### src/rtl/sram_fifo_pkg.sv
// Shared constants for the SRAM ring-buffer controller: SRAM port encodings and default widths.
package sram_fifo_pkg;

  localparam int unsigned ADDR_W_DEF = 10;
  localparam int unsigned DATA_W_DEF = 8;
  localparam int unsigned DROP_W     = 16;

  localparam logic CMD_WRITE = 1'b0;
  localparam logic CMD_READ  = 1'b1;
  localparam logic CEB_ON    = 1'b0;
  localparam logic CEB_OFF   = 1'b1;

endpackage

### src/rtl/sram_fifo_rdpipe.sv
// Read side of the ring buffer: issue decision, one-cycle read-in-flight flag and the output register.
module sram_fifo_rdpipe
  import sram_fifo_pkg::*;
#(
  parameter int unsigned DATA_W = DATA_W_DEF
) (
  input  logic              clk,
  input  logic              rst_n,
  input  logic              clr,
  input  logic              empty,
  input  logic              out_ready,
  input  logic [DATA_W-1:0] q2,
  output logic              rd_go_c,
  output logic              out_valid,
  output logic [DATA_W-1:0] out_data
);

  logic              rd_pend_q, rd_pend_d;
  logic              out_valid_q, out_valid_d;
  logic [DATA_W-1:0] out_data_q, out_data_d;

  // Issue only when SRAM holds a word, nothing is in flight and the output register frees up this edge.
  assign rd_go_c = rst_n && !empty && !rd_pend_q && !clr && (!out_valid_q || out_ready);

  // Next state: capture the SRAM word one cycle after issue, otherwise pop on handshake.
  always_comb begin
    rd_pend_d   = rd_go_c;
    out_valid_d = out_valid_q;
    out_data_d  = out_data_q;
    if (clr) begin
      out_valid_d = 1'b0;
    end else if (rd_pend_q) begin
      out_valid_d = 1'b1;
      out_data_d  = q2;
    end else if (out_valid_q && out_ready) begin
      out_valid_d = 1'b0;
    end
  end

  // Read-pipe state registers.
  always_ff @(posedge clk or negedge rst_n) begin
    if (!rst_n) begin
      rd_pend_q   <= 1'b0;
      out_valid_q <= 1'b0;
      out_data_q  <= '0;
    end else begin
      rd_pend_q   <= rd_pend_d;
      out_valid_q <= out_valid_d;
      out_data_q  <= out_data_d;
    end
  end

  assign out_valid = out_valid_q;
  assign out_data  = out_data_q;

endmodule

### src/rtl/sram_fifo_ctrl.sv
// Stream-to-SRAM ring-buffer controller in front of a dual-port SRAM (port 1 write, port 2 read).
// Build option SRAM_FIFO_DROP_CNT_EN adds a saturating 16-bit dropped-sample counter on DROP_CNT.
module sram_fifo_ctrl
  import sram_fifo_pkg::*;
#(
  parameter int unsigned ADDR_W = ADDR_W_DEF,
  parameter int unsigned DATA_W = DATA_W_DEF
) (
  input  logic              CLK,
  input  logic              RSTN,
  input  logic              CLR,
  input  logic              IN_VALID,
  input  logic [DATA_W-1:0] IN_DATA,
  output logic              OUT_VALID,
  input  logic              OUT_READY,
  output logic [DATA_W-1:0] OUT_DATA,
  output logic              CEB1,
  output logic              CMD1,
  output logic [ADDR_W-1:0] ADD1,
  output logic [DATA_W-1:0] DIN1,
  output logic              CEB2,
  output logic              CMD2,
  output logic [ADDR_W-1:0] ADD2,
  input  logic [DATA_W-1:0] Q2,
  output logic [ADDR_W:0]   LEVEL,
  output logic              EMPTY,
  output logic              FULL,
  output logic              OVF,
  output logic [DROP_W-1:0] DROP_CNT
);

  localparam int unsigned DEPTH = 2 ** ADDR_W;
  localparam int unsigned LVL_W = ADDR_W + 1;

  logic [ADDR_W-1:0] wr_ptr_q, wr_ptr_d;
  logic [ADDR_W-1:0] rd_ptr_q, rd_ptr_d;
  logic [LVL_W-1:0]  level_q, level_d;
  logic              ovf_q, ovf_d;
  logic              full_c, empty_c, wr_go_c, rd_go_c, drop_c;

  assign full_c  = (level_q == LVL_W'(DEPTH));
  assign empty_c = (level_q == '0);
  // RSTN gating keeps the write enable off while reset is asserted, even with IN_VALID high.
  assign wr_go_c = RSTN && IN_VALID && !full_c && !CLR;
  assign drop_c  = IN_VALID && full_c && !CLR;

  sram_fifo_rdpipe #(
    .DATA_W (DATA_W)
  ) u_rdpipe (
    .clk       (CLK),
    .rst_n     (RSTN),
    .clr       (CLR),
    .empty     (empty_c),
    .out_ready (OUT_READY),
    .q2        (Q2),
    .rd_go_c   (rd_go_c),
    .out_valid (OUT_VALID),
    .out_data  (OUT_DATA)
  );

  // Pointer, fill level and overflow flag next state.
  always_comb begin
    wr_ptr_d = wr_ptr_q;
    rd_ptr_d = rd_ptr_q;
    level_d  = level_q;
    ovf_d    = ovf_q;
    if (CLR) begin
      wr_ptr_d = '0;
      rd_ptr_d = '0;
      level_d  = '0;
      ovf_d    = 1'b0;
    end else begin
      if (wr_go_c) wr_ptr_d = wr_ptr_q + ADDR_W'(1);
      if (rd_go_c) rd_ptr_d = rd_ptr_q + ADDR_W'(1);
      if (wr_go_c && !rd_go_c) level_d = level_q + LVL_W'(1);
      else if (!wr_go_c && rd_go_c) level_d = level_q - LVL_W'(1);
      if (drop_c) ovf_d = 1'b1;
    end
  end

  // Ring-buffer state registers.
  always_ff @(posedge CLK or negedge RSTN) begin
    if (!RSTN) begin
      wr_ptr_q <= '0;
      rd_ptr_q <= '0;
      level_q  <= '0;
      ovf_q    <= 1'b0;
    end else begin
      wr_ptr_q <= wr_ptr_d;
      rd_ptr_q <= rd_ptr_d;
      level_q  <= level_d;
      ovf_q    <= ovf_d;
    end
  end

`ifdef SRAM_FIFO_DROP_CNT_EN
  logic [DROP_W-1:0] drop_cnt_q, drop_cnt_d;

  // Saturating count of samples lost while full.
  always_comb begin
    drop_cnt_d = drop_cnt_q;
    if (CLR) drop_cnt_d = '0;
    else if (drop_c && (drop_cnt_q != '1)) drop_cnt_d = drop_cnt_q + DROP_W'(1);
  end

  // Drop counter register.
  always_ff @(posedge CLK or negedge RSTN) begin
    if (!RSTN) drop_cnt_q <= '0;
    else       drop_cnt_q <= drop_cnt_d;
  end

  assign DROP_CNT = drop_cnt_q;
`else
  assign DROP_CNT = '0;
`endif

  assign CEB1  = wr_go_c ? CEB_ON : CEB_OFF;
  assign CMD1  = CMD_WRITE;
  assign ADD1  = wr_ptr_q;
  assign DIN1  = IN_DATA;
  assign CEB2  = rd_go_c ? CEB_ON : CEB_OFF;
  assign CMD2  = CMD_READ;
  assign ADD2  = rd_ptr_q;
  assign LEVEL = level_q;
  assign EMPTY = empty_c;
  assign FULL  = full_c;
  assign OVF   = ovf_q;

endmodule
### config.mk
export PLATFORM = ihp-sg13g2
export DESIGN_NAME = sram_fifo_ctrl
export DESIGN_NICKNAME = d
export VERILOG_FILES = /design/src/rtl/sram_fifo_pkg.sv /design/src/rtl/sram_fifo_rdpipe.sv /design/src/rtl/sram_fifo_ctrl.sv
export SDC_FILE = /design/constraint.sdc
export NUM_CORES = 1
export LEC_CHECK = 0
export ABC_AREA = 1
export BUFFER_PORTS_ARGS = -buffer_cell sg13g2_buf_2
export CORE_MARGIN = 20
export CORE_UTILIZATION = 46
export CTS_CLUSTER_SIZE = 8
export DETAILED_ROUTE_END_ITERATION = 8
export PLACE_DENSITY = 0.87
export SETUP_SLACK_MARGIN = 0.05
export SYNTH_ARGS = -nofsm -noshare
export SYNTH_HDL_FRONTEND = slang
export SYNTH_HIERARCHICAL = 1
export SYNTH_SLANG_ARGS = --single-unit
### constraint.sdc
create_clock -name CLK -period 2 [get_ports CLK]
set_input_delay 0.2 -clock CLK [delete_from_list [all_inputs] [get_ports CLK]]
set_output_delay 0.2 -clock CLK [all_outputs]
set_load 0.02 [all_outputs]
=== After elaboration in Yosys (flattened, before gate mapping) ===
Index checks and enable logic that the tools add are counted.

* Bits in registers: 42
* Input bits: 21
* Output and inout bits: 71
* Word-level logic and storage cells: 54

* Add/sub/neg operators: 4
* Equal/unequal tests: 1
* Multiplexer cells: 14
* Bitwise gates (word level): 1
* Reductions and logical operators: 27

{| class="wikitable"
|+ Operators by type and width
! operator !! count
|-
| two-way mux 10 bit || 4
|-
| two-way mux 11 bit || 3
|-
| adder 10 x 1 -> 10 bit, second input constant || 2
|-
| logical AND 1 bit || 12
|-
| adder 11 x 1 -> 11 bit, second input constant || 1
|-
| equality test 11 bit, second input constant || 1
|-
| zero test 11 bit || 1
|-
| subtractor 11 x 1 -> 11 bit, second input constant || 1
|-
| zero test 1 bit || 7
|-
| two-way mux 1 bit || 7
|-
| nonzero test 2 bit || 3
|-
| nonzero test 3 bit || 2
|-
| AND reduction 2 bit || 1
|-
| logical OR 1 bit || 1
|-
| inverter 1 bit || 1
|}

=== Longest topological paths before layout ===
Gate-level depths: netlist of the first run.

* Depth in word-level cells: 10
* Gate-level depth with buffers: 28

=== Cells and area by module ===
Netlist of the first run, hierarchy kept.

{| class="wikitable"
|+ Modules (own cells, without submodules)
! module !! instances !! cells each !! area an instance (um^2)
|-
| sram_fifo_ctrl || 1 || 273 || 3519.9
|-
| sram_fifo_rdpipe || 1 || 46 || 794.7
|}

=== Worst setup path after synthesis of the first run ===
Ideal clock, no wire load.

* Kind: reg-to-reg
* Start point: reg level_q[0], in the netlist LEVEL[0]
* End point: reg level_q[10], in the netlist LEVEL[10]
* Setup time: 120 ps
* Arrival time: 2103 ps
* Required time: 1880 ps
* Setup slack: -223 ps
* Stages on the path, launching flop included: 22
* Cell sequence: dfrbpq_1 > inv_1 > nand2_1 > nor2_1 > nand2b_2 > nor3_1 > nor2_1 > nand2_1 > nor2b_1 > nor3_2 > xnor2_1 > nor2_1 > nand3_1 > nand2_2 > nand2_2 > nand2_2 > nand3_1 > nand2_1 > nand3_1 > nand2_1 > nand2_1 > nor2_1

* Cells in the longest elaborated chain, start to end: 10
* Elaborated cells between the ends (all ways): 20
* Those cells by class: add/sub (2); eq/ne (1); mux (3); reduce/logical (14)

{| class="wikitable"
|+ RTL lines
! item !! RTL line !! source
|-
| start, declared || sram_fifo_ctrl.sv:37 || <nowiki>logic [LVL_W-1:0] level_q, level_d;</nowiki>
|-
| start signal, assigned || sram_fifo_ctrl.sv:91 || <nowiki>level_q <= level_d;</nowiki>
|-
| zero test 11 bit * || sram_fifo_ctrl.sv:42 || <nowiki>assign empty_c = (level_q == '0);</nowiki>
|-
| net EMPTY || sram_fifo_ctrl.sv:26 || <nowiki>output logic EMPTY,</nowiki>
|-
| zero test 1 bit * || sram_fifo_rdpipe.sv:23 || <nowiki>assign rd_go_c = rst_n && !empty && !rd_pend_q && !clr && (!out_valid_q || out_ready);</nowiki>
|-
| logical AND 1 bit * (4 in a row) || sram_fifo_rdpipe.sv:23 ||
|-
| net rd_go_c || sram_fifo_ctrl.sv:39 || <nowiki>logic full_c, empty_c, wr_go_c, rd_go_c, drop_c;</nowiki>
|-
| zero test 1 bit || sram_fifo_ctrl.sv:75 || <nowiki>if (wr_go_c && !rd_go_c) level_d = level_q + LVL_W'(1);</nowiki>
|-
| logical AND 1 bit || sram_fifo_ctrl.sv:75 ||
|-
| two-way mux 11 bit || sram_fifo_ctrl.sv:75 ||
|-
| two-way mux 11 bit || sram_fifo_ctrl.sv:67 || <nowiki>if (CLR) begin</nowiki>
|}

The timed path passes the listed nets; every way through them passes the cells marked *. The select of a mux whose other input is x is not followed.
A chain may end at the register's enable or synchronous reset.

=== Worst setup path after layout of the first run ===
* Start point: reg level_q[7], in the netlist LEVEL[7]
* End point: reg level_q[10], in the netlist LEVEL[10]

* Cells in the longest elaborated chain, start to end: 10
* Elaborated cells between the ends (all ways): 20
* Those cells by class: add/sub (2); eq/ne (1); mux (3); reduce/logical (14)

{| class="wikitable"
|+ RTL lines
! item !! RTL line
|-
| zero test 11 bit * || sram_fifo_ctrl.sv:42
|-
| zero test 1 bit * || sram_fifo_rdpipe.sv:23
|-
| logical AND 1 bit * (4 in a row) || sram_fifo_rdpipe.sv:23
|-
| net rd_go_c || sram_fifo_ctrl.sv:39
|-
| zero test 1 bit || sram_fifo_ctrl.sv:75
|-
| logical AND 1 bit || sram_fifo_ctrl.sv:75
|-
| two-way mux 11 bit || sram_fifo_ctrl.sv:75
|-
| two-way mux 11 bit || sram_fifo_ctrl.sv:67
|}

Marked as above.

==> metrics.txt, run 1 <==
outcome=finished, final reports clean; Total GRT Usage=0.0656; max-capacitance violation count=0; first-iteration detailed-routing DRC count=124; final worst-path cycle share=0.973; clock skew after layout=~0.0094 ns; most frequent cell after synthesis=nand2_1; Setup crit start kind=flip-flop; RSZ-0062 raised after global routing=true; cell area after layout=between 0.005 and 0.006 sq mm; Top FF cell, synth=dfrbpq_1; Commonest cells post-synth=58 x nand2_1, 42 x dfrbpq_1, 40 x inv_1, 38 x nor2_1, 28 x buf_1; I/O Buffers=57; DP HPWL=~7100 microns; Final Hold Viols=0; arrival time at the worst endpoint=between 2 and 2.5 ns; floorplan row count=24; Post-Syn Area per Cell=between 10 and 15 sq um; initial antenna violation count=0; final setup violation count=0; Antenna Nets Post-Route=0; reg2reg end=LEVEL[10]$_DFFE_PN0P_; final wirelength=9220 microns; Min-Delay Path Class=in -> reg; delay-heaviest family, CP=simple AND/OR/NAND/NOR gates; CTS root buffer=buf_4; post-route minimum period=around 1.9 ns; mapped cell area=0.00431 sq mm; Pwr per Cell Area=between 500 and 600 mW/mm^2; antenna cells=0; Post-CTS Hold Buffers=0; Worst Tran Pin Value=approximately 0.24 ns; final hold slack=0.145 ns; Placed Area=just under 0.005 sq mm; max-fanout violation count=0; CP Cell Sequence=nor2_2 -> nand3_1 -> nor3_2 -> nor2_1 -> nand2_1 -> nor2b_2 -> nor3_2 -> buf_1 -> xnor2_1 -> nor2_2 -> nand3_1 -> nand2_2 -> nand2_2 -> nand2_2 -> nand3_1 -> nand2_1 -> nand3_1 -> nand2_1 -> nand2_1 -> nor2_1; worst skew pair latency=around 0.23 ns; via count=2,240; Ports=around 90; R2R setup slack=~0.053 ns; core area=0.00875 sq mm; Netlist cell types=27; final core utilization=0.606; worst reg-to-reg path cell count=20; # clock sinks=42; final worst slack=approximately 0.053 ns; Bufs on Longest Clock Path=2; Levels on crit path=20; setup slack after placement=roughly 0.0092 ns; share of layout cells above drive strength 1=0.289; DRT Pass-1 Iters=4; first-pass GRT wire length=between 10,000 and 15,000 microns; Buf/Inv on CP=1; critical path fanouts, max=5; die area=roughly 0.019 sq mm; Inst Count DP=377; CTS tree=done; largest net degree at the start of global routing=9; DR WL/cell=21.8 microns; Die W=137 microns; final RePlAce weighted congestion=0.538; Initial Utilization=0.493; dominant cell type by area after synthesis=dfrbpq_1; filler cell count=approximately 500; Layout area overhead=23.0%; Synth top area share=0.477; Worst-path clk slew=roughly 0.050 ns; largest cells by area after synthesis=dfrbpq_1 48%, nand2_1 9.8%, nor2_1 6.4%, nand3_1 5.7%, inv_1 5.0%; Slowest-stage cell, CP=dfrbpq_2; CTS Buf Count=9; DIE HEIGHT=~140 microns; Max Clk Rate=around 0.51 GHz; H-tree depth=3; Setup crit end=LEVEL[10]$_DFFE_PN0P_; fin. max-slew vios=0; CP Capture Type=flip-flop; number of global-route vias before repair=approximately 2,200; non-filler instance count after layout=422; vias per cell=~5.3; post-synthesis cell count=319; FF+latch count, synth=42; GRT overflow=0; CP Class=reg -> reg; Rel. slew slack=0.904; final net count=439; num tapcells=0; Static Leak=~240 nW; Synthesis Warnings=4; launch point of the worst reg-to-reg path=LEVEL[7]$_DFFE_PN0P_; Req. time, crit path=about 2.1 ns; max incr delay on CP=around 0.21 ns; Worst VDD drop=10.1 mV; DRC=0; sequential area share after synthesis=0.477; critical path launch point=LEVEL[7]$_DFFE_PN0P_
## what timing repair did
item,CTS,global route
gates cloned,0,0
setup buffers,5,25
resized for setup,3,14
hold endpoints to repair,0,0
pin swaps,1,11
setup endpoints to repair,3,10
## cell usage in the layout (no fill, tap or decap), drive strengths merged
| master | count |
|---|---|
| nor2 | 42 |
| xnor2 | 3 |
| nand2 | 65 |
| inv | 49 |
| tielo | 17 |
| and2 | 3 |
| nor2b | 7 |
| tiehi | 1 |
| dfrbpq | 42 |
| nand4 | 3 |
| o21ai | 16 |
| nand3 | 27 |
| a21oi | 5 |
| nand3b | 1 |
| a21o | 2 |
| nor3 | 24 |
| nand2b | 3 |
| buf | 112 |
## worst min path at each step
stage	from	endpoint	slack, ns	cells past startpoint
after floorplan	CLR	u_rdpipe/out_valid$_DFFE_PN0P_	0.25	1
after global placement	OVF$_DFFE_PN0P_	OVF$_DFFE_PN0P_	0.27	2
after detailed placement	u_rdpipe/out_data[2]$_DFFE_PN0P_	u_rdpipe/out_data[2]$_DFFE_PN0P_	0.28	2
after CTS	Q2[5]	u_rdpipe/out_data[5]$_DFFE_PN0P_	0.13	3
after global routing	Q2[5]	u_rdpipe/out_data[5]$_DFFE_PN0P_	0.11	3
final	Q2[2]	u_rdpipe/out_data[2]$_DFFE_PN0P_	0.15	3
## report_power, final
group | switching, W | internal, W
Sequential | 0.0000796 | 0.00135
Combinational | 0.000555 | 0.000369
Clock | 0.000200 | 0.000174
## per-layer routing
| metal | track usage | routed length, microns | up-vias | part of all wire |
|---|---|---|---|---|
| Metal1 | - | - | 1193 | - |
| Metal2 | 0.173 | 5110 | 994 | 0.55 |
| Metal3 | 0.0985 | 3810 | 53 | 0.41 |
| Metal4 | 0.000492 | 296 | 0 | 0.032 |
| Metal5 | 0 | 0 | - | 0 |
## cell families (layout without fill, tap and decap cells)
| kind of cell | after synthesis | count (layout) | share of synthesized area |
|---|---|---|---|
| buf+inv | 74 | 161 | 0.120 |
| simple gates | 175 | 175 | 0.339 |
| flops | 42 | 42 | 0.477 |
| xor+xnor | 3 | 3 | 0.0101 |
| other cells | 2 | 18 | 0.00336 |
| compound gates | 23 | 23 | 0.0513 |
## state kept, by name (all words and copies together), names as in the netlist
register,count
ADD2,10
OVF,1
u_rdpipe/out_data,8
u_rdpipe/out_valid,1
u_rdpipe/rd_pend_q,1
ADD1,10
LEVEL,11
## worst reg2reg max path, stage by stage, from the launching register on
cell and delay [ns]:
dfrbpq_2 0.21, nor2_2 0.08, nand3_1 0.14, nor3_2 0.13, nor2_1 0.05, nand2_1 0.04
nor2b_2 0.05, nor3_2 0.12, buf_1 0.11, xnor2_1 0.12, nor2_2 0.10, nand3_1 0.10
nand2_2 0.06, nand2_2 0.06, nand2_2 0.06, nand3_1 0.09, nand2_1 0.05, nand3_1 0.10
nand2_1 0.05, nand2_1 0.05, nor2_1 0.05
## area by class of cell
cell class,count,area (sq um),share of cell area
sequential,42,2080,0.391
multi-input combinational,201,1770,0.334
timing repair buffer,103,871,0.164
inverter,43,292,0.0551
clock buffer,9,131,0.0246
tie,18,131,0.0246
clock inverter,6,32.7,0.00616
## per-stage QoR
| step | power (W) | setup TNS [ns] |
|---|---|---|
| floorplan | 0.00203 | 0 |
| global placement | 0.00224 | 0 |
| CTS | 0.00265 | 0 |
| detailed placement | 0.00226 | 0 |
| global route | 0.00288 | -0.417 |
| finish | 0.00273 | 0 |
Note: power is estimated with default switching activity, not from simulation.
==> run 2, diff against run 1 <==
--- a/config.mk
+++ b/config.mk
@@ -8,10 +8,10 @@
 export ABC_AREA = 1
 export BUFFER_PORTS_ARGS = -buffer_cell sg13g2_buf_2
 export CORE_MARGIN = 20
-export CORE_UTILIZATION = 46
+export CORE_UTILIZATION = 40
 export CTS_CLUSTER_SIZE = 8
 export DETAILED_ROUTE_END_ITERATION = 8
-export PLACE_DENSITY = 0.87
+export PLACE_DENSITY = 0.78
 export SETUP_SLACK_MARGIN = 0.05
 export SYNTH_ARGS = -nofsm -noshare
 export SYNTH_HDL_FRONTEND = slang
==> metrics.txt, run 2 (synthesis results as in run 1) <==
via count=2,282 (was 2,240); die area=0.0207 sq mm (was 0.0187 sq mm); CP Capture Type=flip-flop (unchanged); Post-CTS Hold Buffers=0 (unchanged); highest routed layer=Metal4 (unchanged); max-capacitance violation count=0 (unchanged); RSZ-0062 raised after global routing=true (unchanged); Pwr per Cell Area=505 mW/mm^2 (was 515 mW/mm^2); CP Class=reg -> reg (unchanged); CP Cell Sequence=inv_4 -> nand2_2 -> nor2_2 -> nand2b_2 -> nor3_2 -> nor2_1 -> nand2_1 -> nor2b_2 -> nor3_2 -> buf_1 -> buf_1 -> nor2_2 -> a21oi_2 -> nand2_2 -> nand3_1 -> nand2_2 -> nand3_1 -> nand2_1 -> nand2_2 -> buf_1 -> a21oi_2 -> nand3b_1 -> o21ai_1 (was nor2_2 -> nand3_1 -> nor3_2 -> nor2_1 -> nand2_1 -> nor2b_2 -> nor3_2 -> buf_1 -> xnor2_1 -> nor2_2 -> nand3_1 -> nand2_2 -> nand2_2 -> nand2_2 -> nand3_1 -> nand2_1 -> nand3_1 -> nand2_1 -> nand2_1 -> nor2_1); number of global-route vias before repair=2,265 (was 2,193); final setup violation count=0 (unchanged); arrival time at the worst endpoint=2.02 ns (was 2.06 ns); # clock sinks=42 (unchanged); Final Hold Viols=0 (unchanged); num tapcells=0 (unchanged); filler cell count=614 (was 497); max reg flops=11 (unchanged); Setup crit start kind=flip-flop (unchanged); vias per cell=5.13 (was 5.31); Max Clk Rate=0.520 GHz (was 0.514 GHz); GRT overflow=0 (unchanged); first-iteration detailed-routing DRC count=118 (was 124); critical path fanouts, max=4 (was 5); Req. time, crit path=2.10 ns (was 2.11 ns); largest net degree at the start of global routing=9 (unchanged); cell area after layout=0.00551 sq mm (was 0.00531 sq mm); I/O Buffers=57 (unchanged); DRC=0 (unchanged); Static Leak=314 nW (was 241 nW); fin. max-slew vios=0 (unchanged); Antenna Nets Post-Route=0 (unchanged); initial antenna violation count=0 (unchanged); clock skew after layout=0.00542 ns (was 0.00943 ns); final worst-path cycle share=0.961 (was 0.973); CTS root buffer=buf_4 (unchanged); Placed Area=0.00490 sq mm (was 0.00487 sq mm); CTS tree=done (unchanged); commonest cells after routing, fill and taps aside=66 x buf_1, 60 x buf_2, 44 x nand2_1 (was 59 x buf_2, 51 x nand2_1, 43 x buf_1); core area=0.0102 sq mm (was 0.00875 sq mm); post-route minimum period=1.92 ns (was 1.95 ns); Ports=92 (unchanged); most frequent CP cell=nand2_2; final net count=462 (was 439); worst skew pair latency=0.23 ns (about the same); CTS Buf Count=9 (unchanged); Die W=144 microns (was 137 microns); share of layout cells above drive strength 1=0.306 (was 0.289); Initial Utilization=0.423 (was 0.493); Worst VDD drop=4.60 mV (was 10.1 mV); Metal3 wire length=3960 microns (was 3810 microns); Bufs on Longest Clock Path=2 (unchanged); outcome=finished, final reports clean (unchanged); floorplan row count=26 (was 24); final wirelength=9500 microns (was 9220 microns); DRT Pass-1 Iters=4 (unchanged); Worst-path clk slew=0.05 ns (about the same); first-pass GRT wire length=13,900 microns (about the same); Worst Tran Pin Value=0.244 ns (was 0.242 ns); Layout area overhead=27.7% (was 23.0%); DP HPWL=7120 microns (was 7070 microns); max incr delay on CP=0.20 ns (was 0.21 ns); final RePlAce weighted congestion=0.509 (was 0.538); antenna cells=0 (unchanged); H-tree depth=3 (unchanged); DR WL/cell=21.3 microns (was 21.8 microns); Min-Delay Path Class=in -> reg (unchanged); Rel. slew slack=0.903 (was 0.904); Slowest-stage cell, CP=dfrbpq_2 (unchanged); Total GRT Usage=0.0606 (was 0.0656); max-fanout violation count=0 (unchanged); final core utilization=0.541 (was 0.606); DR WL Metal4=359 microns (was 296 microns); Routed Metal2 length=5180 microns (was 5110 microns); DIE HEIGHT=144 microns (was 137 microns); most common cell after layout, fill and taps aside=buf_1 (was buf_2)
==> run 2: cell count changes in the layout (fill, tap and decap cells not counted), sizes merged <==
cell / before / now
buf: 112 / 135
==> run 2: layer usage <==
metal	track usage	up-vias
Metal4	0.00205	0
Metal2	0.149	973
Metal1	-	1243
Metal3	0.0971	66
Metal5	0	-
==> run 2: path summary, 6_finish.rpt <==
kind	from	end	slack, ns	depth (start not counted)
hold / removal	Q2[6]	u_rdpipe/out_data[6]$_DFFE_PN0P_	0.14	3
min in group asynchronous	RSTN	LEVEL[10]$_DFFE_PN0P_	0.21	1
setup / recovery	LEVEL[0]$_DFFE_PN0P_	LEVEL[8]$_DFFE_PN0P_	0.08	23
hold reg to reg	ADD1[9]$_DFFE_PN0P_	ADD1[9]$_DFFE_PN0P_	0.29	1
setup reg to reg	LEVEL[0]$_DFFE_PN0P_	LEVEL[8]$_DFFE_PN0P_	0.08	23
max in group asynchronous	RSTN	ADD1[8]$_DFFE_PN0P_	1.09	4
==> run 2: timing repair <==
action	4_1_cts	5_1_grt
pin swaps	5	16
hold endpoints to repair	0	0
gates resized for setup	5	24
setup buffers	20	35
setup endpoints to repair	4	14
==> run 2: final cells by class <==
| class | count | area, sq um | share of cell area |
|---|---|---|---|
| clock inverter | 6 | 32.7 | 0.00593 |
| inverter | 43 | 303 | 0.0550 |
| clock buffer | 9 | 131 | 0.0237 |
| sequential | 42 | 2080 | 0.377 |
| timing repair buffer | 126 | 1020 | 0.186 |
| multi-input combinational | 201 | 1810 | 0.329 |
| tie | 18 | 131 | 0.0237 |
==> run 2: where the power goes <==
part / internal [W] / switching, W
combinational: 0.000413 / 0.000573
clock: 0.000174 / 0.000200
sequential: 0.00135 / 0.0000696
total: 0.00194 / 0.000843
==> run 2: through the flow <==
stage	setup TNS [ns]	total power, W	hold slack, ns	setup WS (ns)	instances
floorplan	0	0.00203	0.253	0.0291	335
detailed placement	-0.124	0.00227	0.279	-0.0475	380
global placement	0	0.00224	0.274	0.0398	380
finish	0	0.00278	0.142	0.0777	445
global route	-0.268	0.00296	0.128	-0.0953	445
CTS	0	0.00272	0.134	0.0492	415
==> run 2: worst max-delay path: cells and delay by family (launching register included) <==
kind,cells,cell delay (ns)
flip-flops,1,0.20
buffers and inverters,4,0.30
AO/OA/AOI/OAI,3,0.19
AND/OR/NAND/NOR,16,1.08
==> run 3, diff against run 2 <==
--- a/config.mk
+++ b/config.mk
@@ -12,6 +12,7 @@
 export CTS_CLUSTER_SIZE = 8
 export DETAILED_ROUTE_END_ITERATION = 8
 export PLACE_DENSITY = 0.78
+export RECOVER_POWER = 50
 export SETUP_SLACK_MARGIN = 0.05
 export SYNTH_ARGS = -nofsm -noshare
 export SYNTH_HDL_FRONTEND = slang
==> metrics.txt, run 3 (synthesis results as in run 1) <==
number of global-route vias before repair=2,265 (unchanged); Worst VDD drop=4.63 mV (was 4.60 mV); core area=0.0102 sq mm (unchanged); share of layout cells above drive strength 1=0.238 (was 0.306); arrival time at the worst endpoint=2.02 ns (about the same); # clock sinks=42 (unchanged); Worst-path clk slew=0.05 ns (about the same); Setup crit start kind=flip-flop (unchanged); CTS tree=done (unchanged); most frequent CP cell=nand2_2 (unchanged); DRT Pass-1 Iters=4 (unchanged); worst reg-to-reg path cell count=22 (was 23); vias per cell=5.12 (was 5.13); max incr delay on CP=0.19 ns (was 0.20 ns); Initial Utilization=0.423 (unchanged); fin. max-slew vios=0 (unchanged); commonest cells after routing, fill and taps aside=96 x buf_1, 44 x nand2_1, 34 x nor2_1 (was 66 x buf_1, 60 x buf_2, 44 x nand2_1); sw power=0.000842 W (was 0.000843 W); clock skew after layout=0.00502 ns (was 0.00542 ns); die area=0.0207 sq mm (unchanged); max-fanout violation count=0 (unchanged); Die W=144 microns (unchanged); clock power share=0.135 (was 0.134); final net count=462 (unchanged); Static Leak=313 nW (was 314 nW); Rel. slew slack=0.904 (was 0.903); FF+latch area=0.00208 sq mm (unchanged); Gate power share=0.350 (was 0.354); largest net degree at the start of global routing=9 (unchanged); final RePlAce weighted congestion=0.509 (unchanged); Bufs on Longest Clock Path=2 (unchanged); delay-heaviest family, CP=simple AND/OR/NAND/NOR gates (unchanged); Final Hold Viols=0 (unchanged); sequential share of power=0.515 (was 0.511); Min-Delay Path Class=in -> reg (unchanged); Slowest-stage cell, CP=dfrbpq_2 (unchanged); Pwr per Cell Area=507 mW/mm^2 (was 505 mW/mm^2); Sw Ratio=0.304 (was 0.303); setup slack after placement=-0.0475 ns (unchanged); internal power=0.00192 W (was 0.00194 W); Ports=92 (unchanged); first-iteration detailed-routing DRC count=123 (was 118); Buf/Inv on CP=4 (unchanged); RSZ-0062 raised after global routing=true (unchanged); CP Cell Sequence=inv_2 -> nand2_2 -> nand2b_2 -> nor3_2 -> nor2_1 -> nand2_1 -> nor2b_2 -> nor3_2 -> buf_1 -> buf_1 -> nor2_2 -> a21oi_2 -> nand2_2 -> nand3_1 -> nand2_2 -> nand3_1 -> nand2_1 -> nand2_2 -> buf_1 -> a21oi_2 -> nand3b_1 -> o21ai_1 (was inv_4 -> nand2_2 -> nor2_2 -> nand2b_2 -> nor3_2 -> nor2_1 -> nand2_1 -> nor2b_2 -> nor3_2 -> buf_1 -> buf_1 -> nor2_2 -> a21oi_2 -> nand2_2 -> nand3_1 -> nand2_2 -> nand3_1 -> nand2_1 -> nand2_2 -> buf_1 -> a21oi_2 -> nand3b_1 -> o21ai_1); max-capacitance violation count=0 (unchanged); post-route minimum period=1.93 ns (was 1.92 ns); final setup violation count=0 (unchanged); CP Capture Type=flip-flop (unchanged); R2R setup slack=0.07 ns (was 0.08 ns); via count=2,278 (was 2,282); num tapcells=0 (unchanged); Req. time, crit path=2.10 ns (about the same); DR WL/cell=21.4 microns (was 21.3 microns); filler cell count=628 (was 614); Total GRT Usage=0.0606 (unchanged); hold path depth=3 (unchanged); outcome=finished, final reports clean (unchanged); cell area after layout=0.00546 sq mm (was 0.00551 sq mm); initial antenna violation count=0 (unchanged); CTS root buffer=buf_4 (unchanged); DRC=0 (unchanged); Worst Tran Pin Value=0.241 ns (was 0.244 ns); final wirelength=9510 microns (was 9500 microns); first-pass GRT wire length=13,900 microns (unchanged); Layout area overhead=26.5% (was 27.7%); Multi-input gate area=0.00181 sq mm (unchanged); CP Class=reg -> reg (unchanged); I/O Buffers=57 (unchanged); worst skew pair latency=0.23 ns (about the same); Max Clk Rate=0.519 GHz (was 0.520 GHz); Antenna Nets Post-Route=0 (unchanged); antenna cells=0 (unchanged); H-tree depth=3 (unchanged); critical path fanouts, max=4 (unchanged); DP HPWL=7120 microns (unchanged); GRT overflow=0 (unchanged); final worst-path cycle share=0.964 (was 0.961); final worst slack=0.0722 ns (was 0.0777 ns); final hold slack=0.142 ns (about the same); DIE HEIGHT=144 microns (unchanged); CTS Buf Count=9 (unchanged); most common cell after layout, fill and taps aside=buf_1 (unchanged); floorplan row count=26 (unchanged); max reg flops=11 (unchanged); Placed Area=0.00490 sq mm (unchanged); Levels on crit path=22 (was 23)
-- run 3: cell count changes in the layout (fill, tap and decap cells not counted) --
cell and delta:
buf_2 -30, buf_1 +30
-- run 3: area by class of cell --
type                    count  area share
multi-input cells         201       0.333
clock buffers               9      0.0239
tie cells                  18      0.0239
flip-flops and latches     42       0.380
inverters                  43      0.0555
clock inverters             6     0.00599
repair buffers            126       0.178
-- run 3: timing repair --
| item | 4_1_cts | 5_1_grt |
|---|---|---|
| endpoints found under the setup margin | 4 | 14 |
| setup buffers | 20 | 35 |
| hold buffers | 0 | 0 |
| gates resized for setup | 5 | 24 |
| pin swaps | 5 | 16 |
-- run 3: per-stage QoR --
step	power (W)	setup TNS, ns	std cells	utilization
2_1_floorplan	0.00203	0	335	-
3_3_place_gp	0.00224	0	380	0.481
3_5_place_dp	0.00227	-0.124	380	0.481
4_1_cts	0.00272	0	415	0.512
5_1_grt	0.00294	-0.268	445	0.535
6_report	0.00277	0	445	0.535
-- run 3: final timing paths --
| kind | startpoint | to |
|---|---|---|
| setup / recovery | LEVEL[3]$_DFFE_PN0P_ | LEVEL[8]$_DFFE_PN0P_ |
| hold / removal | Q2[6] | u_rdpipe/out_data[6]$_DFFE_PN0P_ |
| setup reg to reg | LEVEL[3]$_DFFE_PN0P_ | LEVEL[8]$_DFFE_PN0P_ |
| hold reg to reg | u_rdpipe/out_data[1]$_DFFE_PN0P_ | u_rdpipe/out_data[1]$_DFFE_PN0P_ |
| max in group asynchronous | RSTN | ADD1[7]$_DFFE_PN0P_ |
| min in group asynchronous | RSTN | LEVEL[10]$_DFFE_PN0P_ |
-- run 3: power by group through the flow --
stage	registers, W	logic, W	clock network (W)
detailed placement	0.00145	0.000814	0
floorplan	0.00153	0.000502	0
global placement	0.00145	0.000787	0
finish	0.00142	0.000968	0.000375
global route	0.00144	0.00109	0.000417
CTS	0.00142	0.000916	0.000383
-- run 3: per-layer routing --
| metal | wire [microns] | vias up | GRT usage | share of wire |
|---|---|---|---|---|
| Metal4 | 320 | 0 | 0.00205 | 0.034 |
| Metal1 | - | 1243 | - | - |
| Metal5 | 0 | - | 0 | 0 |
| Metal2 | 5210 | 977 | 0.149 | 0.55 |
| Metal3 | 3980 | 58 | 0.0971 | 0.42 |
-- run 3: worst min-delay path, delay by kind of cell --
family / cells / cell delay, ns
buffers and inverters: 1 / 0.06
AND/OR/NAND/NOR: 2 / 0.08
